### config.mk
export PLATFORM = asap7
export DESIGN_NAME = ascon_finalize
export DESIGN_NICKNAME = d
export VERILOG_FILES = /design/src/rtl/ascon_finalize.sv
export SDC_FILE = /design/constraint.sdc
export NUM_CORES = 2
export LEC_CHECK = 0
export BUFFER_PORTS_ARGS = -buffer_cell BUFx4_ASAP7_75t_R
export CAP_MARGIN = 20
export CORE_MARGIN = 0.75
export CORE_UTILIZATION = 40
export CORNER = WC
export CTS_BUF_LIST = BUFx16f_ASAP7_75t_R
export DETAILED_ROUTE_END_ITERATION = 16
export GPL_TIMING_DRIVEN = 1
export HOLD_SLACK_MARGIN = 15.0
export SLEW_MARGIN = 0
export SYNTH_ARGS = -nofsm -noshare
export SYNTH_HDL_FRONTEND = slang
export SYNTH_HIERARCHICAL = 1
export SYNTH_MINIMUM_KEEP_SIZE = 0
export SYNTH_SLANG_ARGS = --single-unit
### constraint.sdc
# times in ps, capacitances in fF
create_clock -name clk -period 8680 [get_ports clk]
set_input_delay 2604 -clock clk [delete_from_list [all_inputs] [get_ports clk]]
set_output_delay 2604 -clock clk [all_outputs]
set_load 5 [all_outputs]
### src/rtl/ascon_finalize.sv
// Ascon-128 finalization: key mixing, 12-round permutation and tag generation/compare.
// Contains the iterative permutation core (one round per clock) and the finalize FSM.

module ascon_permutation #(
  parameter int ROUNDS = 12
) (
  input  logic        clk,
  input  logic        rst_n,
  input  logic        start,
  input  logic [63:0] state_in  [0:4],
  output logic [63:0] state_out [3:4],
  output logic        done
);

  localparam logic [3:0] RC_BASE = 4'(12 - ROUNDS);

  logic [319:0] x_q, x_d;
  logic [3:0]   cnt_q, cnt_d;
  logic         run_q, run_d;
  logic         done_q, done_d;
  logic [3:0]   rc_idx_s;

  // One Ascon round: constant addition, bitsliced S-box, linear diffusion layer.
  function automatic logic [319:0] ascon_round(input logic [319:0] s, input logic [7:0] c);
    logic [63:0] x0, x1, x2, x3, x4;
    logic [63:0] t0, t1, t2, t3, t4;
    {x0, x1, x2, x3, x4} = s;
    x2 = x2 ^ {56'd0, c};
    x0 = x0 ^ x4;
    x4 = x4 ^ x3;
    x2 = x2 ^ x1;
    t0 = ~x0 & x1;
    t1 = ~x1 & x2;
    t2 = ~x2 & x3;
    t3 = ~x3 & x4;
    t4 = ~x4 & x0;
    x0 = x0 ^ t1;
    x1 = x1 ^ t2;
    x2 = x2 ^ t3;
    x3 = x3 ^ t4;
    x4 = x4 ^ t0;
    x1 = x1 ^ x0;
    x0 = x0 ^ x4;
    x3 = x3 ^ x2;
    x2 = ~x2;
    x0 = x0 ^ {x0[18:0], x0[63:19]} ^ {x0[27:0], x0[63:28]};
    x1 = x1 ^ {x1[60:0], x1[63:61]} ^ {x1[38:0], x1[63:39]};
    x2 = x2 ^ {x2[0],    x2[63:1]}  ^ {x2[5:0],  x2[63:6]};
    x3 = x3 ^ {x3[9:0],  x3[63:10]} ^ {x3[16:0], x3[63:17]};
    x4 = x4 ^ {x4[6:0],  x4[63:7]}  ^ {x4[40:0], x4[63:41]};
    return {x0, x1, x2, x3, x4};
  endfunction

  // Round sequencing: load on start when idle, then one round per cycle.
  always_comb begin
    x_d      = x_q;
    cnt_d    = cnt_q;
    run_d    = run_q;
    done_d   = 1'b0;
    rc_idx_s = cnt_q + RC_BASE;
    if (run_q) begin
      x_d   = ascon_round(x_q, {4'hF - rc_idx_s, rc_idx_s});
      cnt_d = cnt_q + 4'd1;
      if (cnt_q == 4'(ROUNDS - 1)) begin
        run_d  = 1'b0;
        done_d = 1'b1;
      end else begin
        run_d  = 1'b1;
      end
    end else if (start) begin
      x_d   = {state_in[0], state_in[1], state_in[2], state_in[3], state_in[4]};
      cnt_d = 4'd0;
      run_d = 1'b1;
    end else begin
      run_d = 1'b0;
    end
  end

  // Permutation state registers.
  always_ff @(posedge clk or negedge rst_n) begin
    if (!rst_n) begin
      x_q    <= 320'd0;
      cnt_q  <= 4'd0;
      run_q  <= 1'b0;
      done_q <= 1'b0;
    end else begin
      x_q    <= x_d;
      cnt_q  <= cnt_d;
      run_q  <= run_d;
      done_q <= done_d;
    end
  end

  assign state_out[3] = x_q[127:64];
  assign state_out[4] = x_q[63:0];
  assign done         = done_q;

endmodule

module ascon_finalize #(
  parameter int ROUNDS = 12
) (
  input  logic        clk,
  input  logic        rst,
  input  logic        start,
  input  logic [63:0] state_in [0:4],
  input  logic [63:0] key      [0:1],
  input  logic [63:0] tag_ref  [0:1],
  output logic [63:0] tag      [0:1],
  output logic        tag_match,
  output logic        busy,
  output logic        done
);

  typedef enum logic [2:0] {
    ST_IDLE       = 3'd0,
    ST_KEY_MIX    = 3'd1,
    ST_PERM_START = 3'd2,
    ST_PERM_WAIT  = 3'd3,
    ST_DONE       = 3'd4
  } state_e;

  state_e      state_q, state_d;
  logic [63:0] s_q   [0:4];
  logic [63:0] s_d   [0:4];
  logic [63:0] k_q   [0:1];
  logic [63:0] k_d   [0:1];
  logic [63:0] r_q   [0:1];
  logic [63:0] r_d   [0:1];
  logic [63:0] tag_q [0:1];
  logic [63:0] tag_d [0:1];
  logic        tag_match_q, tag_match_d;
  logic        busy_q, busy_d;
  logic        done_q, done_d;
  logic        perm_start_q, perm_start_d;
  logic [63:0] perm_state [3:4];
  logic        perm_done;
  logic [63:0] tag0_s, tag1_s;

  ascon_permutation #(.ROUNDS(ROUNDS)) u_perm (
    .clk       (clk),
    .rst_n     (~rst),
    .start     (perm_start_q),
    .state_in  (s_q),
    .state_out (perm_state),
    .done      (perm_done)
  );

  assign tag0_s = perm_state[3] ^ k_q[0];
  assign tag1_s = perm_state[4] ^ k_q[1];

  // FSM state register.
  always_ff @(posedge clk or posedge rst) begin
    if (rst) begin
      state_q <= ST_IDLE;
    end else begin
      state_q <= state_d;
    end
  end

  // Next-state logic.
  always_comb begin
    state_d = ST_IDLE;
    case (state_q)
      ST_IDLE:       state_d = start ? ST_KEY_MIX : ST_IDLE;
      ST_KEY_MIX:    state_d = ST_PERM_START;
      ST_PERM_START: state_d = ST_PERM_WAIT;
      ST_PERM_WAIT:  state_d = perm_done ? ST_DONE : ST_PERM_WAIT;
      ST_DONE:       state_d = ST_IDLE;
      default:       state_d = ST_IDLE;
    endcase
  end

  // Datapath and output register updates for the current state.
  always_comb begin
    s_d          = s_q;
    k_d          = k_q;
    r_d          = r_q;
    tag_d        = tag_q;
    tag_match_d  = tag_match_q;
    busy_d       = busy_q;
    done_d       = 1'b0;
    perm_start_d = 1'b0;
    case (state_q)
      ST_IDLE: begin
        if (start) begin
          s_d         = state_in;
          k_d         = key;
          r_d         = tag_ref;
          busy_d      = 1'b1;
          tag_match_d = 1'b0;
        end else begin
          busy_d      = 1'b0;
        end
      end
      ST_KEY_MIX: begin
        s_d[1] = s_q[1] ^ k_q[0];
        s_d[2] = s_q[2] ^ k_q[1];
      end
      ST_PERM_START: perm_start_d = 1'b1;
      ST_PERM_WAIT: begin
        if (perm_done) begin
          tag_d[0]    = tag0_s;
          tag_d[1]    = tag1_s;
          tag_match_d = (tag0_s == r_q[0]) && (tag1_s == r_q[1]);
          done_d      = 1'b1;
        end else begin
          done_d      = 1'b0;
        end
      end
      ST_DONE: busy_d = 1'b0;
      default: busy_d = 1'b0;
    endcase
  end

  // Datapath and output registers.
  always_ff @(posedge clk or posedge rst) begin
    if (rst) begin
      s_q          <= '{default: 64'd0};
      k_q          <= '{default: 64'd0};
      r_q          <= '{default: 64'd0};
      tag_q        <= '{default: 64'd0};
      tag_match_q  <= 1'b0;
      busy_q       <= 1'b0;
      done_q       <= 1'b0;
      perm_start_q <= 1'b0;
    end else begin
      s_q          <= s_d;
      k_q          <= k_d;
      r_q          <= r_d;
      tag_q        <= tag_d;
      tag_match_q  <= tag_match_d;
      busy_q       <= busy_d;
      done_q       <= done_d;
      perm_start_q <= perm_start_d;
    end
  end

  assign tag[0]    = tag_q[0];
  assign tag[1]    = tag_q[1];
  assign tag_match = tag_match_q;
  assign busy      = busy_q;
  assign done      = done_q;

endmodule
==> impl_metrics.toml <==
[outcome]
outcome = "finished, violations left"
violations_in_the_final_reports = "max-slew violations"

[final_layout]
areaGrowthSynthToFinish_pct = 12.1
commonest_non_fill_non_tap_cell_in_the_layout = "XNOR2x2"
nets = 9003
share_of_cells_above_drive_strength_1 = 0.440
layout.cells.most_common_list = "1214 x XNOR2x2, 1036 x DFFASRHQNx1, 1036 x TIEHIx1"
n_antenna_cell = 0

[global_route]
grt_max_degree = 96
global_route_wire_length_before_repair_um = 48100
grt_overflow_total = 0
groute.usage.overall = 0.155
first_global_vias = 60600

[yosys]
synth.top_cell.area_share = 0.385
biggest_area_consumer_among_synthesized_cells = "DFFASRHQNx1"
yosys_warnings = 33
avgSynthCellArea_um2 = 0.143
synth.distinct_cells = 34
synth.cell_area_um2 = 1020
synth.area.top_cells = "DFFASRHQNx1 38%, XNOR2x2 19%, AO21x1 5.1%"
synth.yosys.seq_area_share = 0.385
postSynthRegisterBits = 1036
syn_inst_count = 7137

[timing]
final_number_of_max_transition_violations = 39
rsz_0062_raised_after_global_routing = "false"
min_period_over_period = 0.385
slew_headroom = -0.117
tns_ps = 0
fmaxAchievable_ghz = 0.299
finalWorstPathRequiredPeriod_ps = 3345
timing.final.hold_violations = 0
clock_skew_ps = 16.8
setup_viol_count_final = 0
worst_slew_pin_slew_ps = 358

[clock_network]
postCtsSetupRepairBufs = 0
holdBufCountCts = 0
cts-buffers-inserted = 61
h-tree-depth = 2
cts_num_sinks = 1036
cts_buffer_depth = 3
tritoncts = "built"
cts-root-buf = "BUFx16f"
cts.reportedPaths.clkPinSlew_ps = 23
worstSkewPairLatency_ps = 137
cts_resized = 0

[detailed_routing]
route.vias.total = 76900
drt_first_iter_violations = 1997
tritonroute_pass_1_iters = 5
drtAntennaViolNets = 0
m3RoutedLength_um = 16100
finalWirelength_um = 36700
wl_m2_um = 13300
post-route-drc-count = 0
detail_route.vias_per_cell = 8.51
detail_route.wl_per_cell_um = 4.06
m4WireLength_um = 5790

[place]
gp_congestion = 0.679
placement.io_buffers = 709
place.detailed.hpwl_um = 29600

[setup_path]
critical_path_peak_fanout = 94
crit_path_top_delay_cell = "BUFx5"
worst_path_largest_cell_delay_ps = 125
cp_common_cell = "BUFx5"
category_of_the_critical_setup_timing_path = "in2reg"
crit_chain = "BUFx4 -> AND2x2 -> NAND2x2 -> BUFx5 -> BUFx5 -> BUFx5 -> BUFx6f -> OR2x2 -> OA21x2"
timing.critical_path.arrival_ps = 3436
req_time_crit_path_ps = 8772
critPathLaunchType = "input pin"
setup_crit_end_kind = "flip-flop"

[floorplanning]
fp.dieArea_um2 = 2710
floorplan.io_pins = 710
chipHeight_um = 52.0
dieWidth_um = 52.0
initial_utilization = 0.403
rows = 186
design.core.area_um2 = 2540

[min_path]
min_delay_worst_type = "reg2reg"

[flow_run]
maxCapViolCount = 0
-- final timing paths --
kind                            slack, ps        to  startpoint  depth (start not counted)
worst max-delay path                 5335   s_q[86]       start                          9
worst min-delay path                   94  r_q[102]    r_q[102]                          1
worst max register to register       7688   s_q[86]        done                          8
worst min register to register         94  r_q[102]    r_q[102]                          1
max in group asynchronous            5538   s_q[63]         rst                          6
min in group asynchronous            2514  s_q[160]         rst                          2
-- layout make-up --
class	count	area (um^2)
Tap cell	560	16.3
Clock buffer	62	19.9
Multi-Input combinational cell	4757	552
Sequential cell	1036	393
Timing Repair Buffer	783	80.7
Tie cell	1036	45.3
Clock inverter	50	4.78
Inverter	749	33.1
Fill cell	12700	1390
-- Yosys cell counts, drive strengths merged --
cell and n:
BUF 593, OR2 415, AO22 19, OR5 20, XOR2 105, OA31 3
OA21 464, NOR2 209, TIEHI 2, OAI22 23, AO31 3, NAND2 448
NOR3 12, OAI21 100, NAND3 4, AND2 285, AO222 1, INV 749
AND3 94, AO221 30, OA211 332, DFFASRHQN 1036, AO32 129, OR3 25
XNOR2 1276, AO21 601, AOI21 135, OR4 24
-- cell families (layout without fill, tap and decap cells) --
family / count (synthesis) / in the layout / share of synthesized area
DFF: 1036 / 1036 / 0.385
other: 2 / 1036 / 0.0000857
buffers and inverters: 1342 / 1644 / 0.0750
AOI/OAI and AO/OA: 1840 / 1840 / 0.189
xor gates and xnor gates: 1381 / 1381 / 0.218
and+or+nand+nor: 1536 / 1536 / 0.134
-- layer usage --
| metal | global-route usage | share of wire |
|---|---|---|
| M7 | 0.00146 | 0.0013 |
| M2 | 0.377 | 0.36 |
| M4 | 0.0694 | 0.16 |
| M3 | 0.284 | 0.44 |
| M5 | 0.0370 | 0.039 |
| M6 | 0 | 0.00022 |
-- sequential cells by signal, indices dropped and copies added, names as in the netlist --
name	cells
perm_start_q	1
u_perm/run_q	1
u_perm/cnt_q	4
done	1
r_q	128
state_q	2
tag	128
tag_match	1
u_perm/done	1
s_q	320
u_perm/x_q	320
busy	1
k_q	128
-- worst max-delay path, delay by kind of cell --
family | cells | cell delay [ps]
AND/OR/NAND/NOR | 3 | 166
buffers and inverters | 5 | 496
AO/OA/AOI/OAI | 1 | 32
-- metrics by stage --
stage,hold WS [ps],instances,instance area (um^2),util,setup slack (ps)
after floorplan,88.2,8171,1070,-,956
after global placement,91.8,8919,1120,0.441,5278
after detailed placement,93.2,8919,1120,0.441,5273
after CTS,93.0,9031,1140,0.451,5422
after global routing,99.3,9033,1140,0.451,5343
final,94.4,9033,1140,0.451,5335
Power is left out: the tool's default activity adds up to more than one toggle a clock period on the data nets, which glitch-free logic cannot reach.
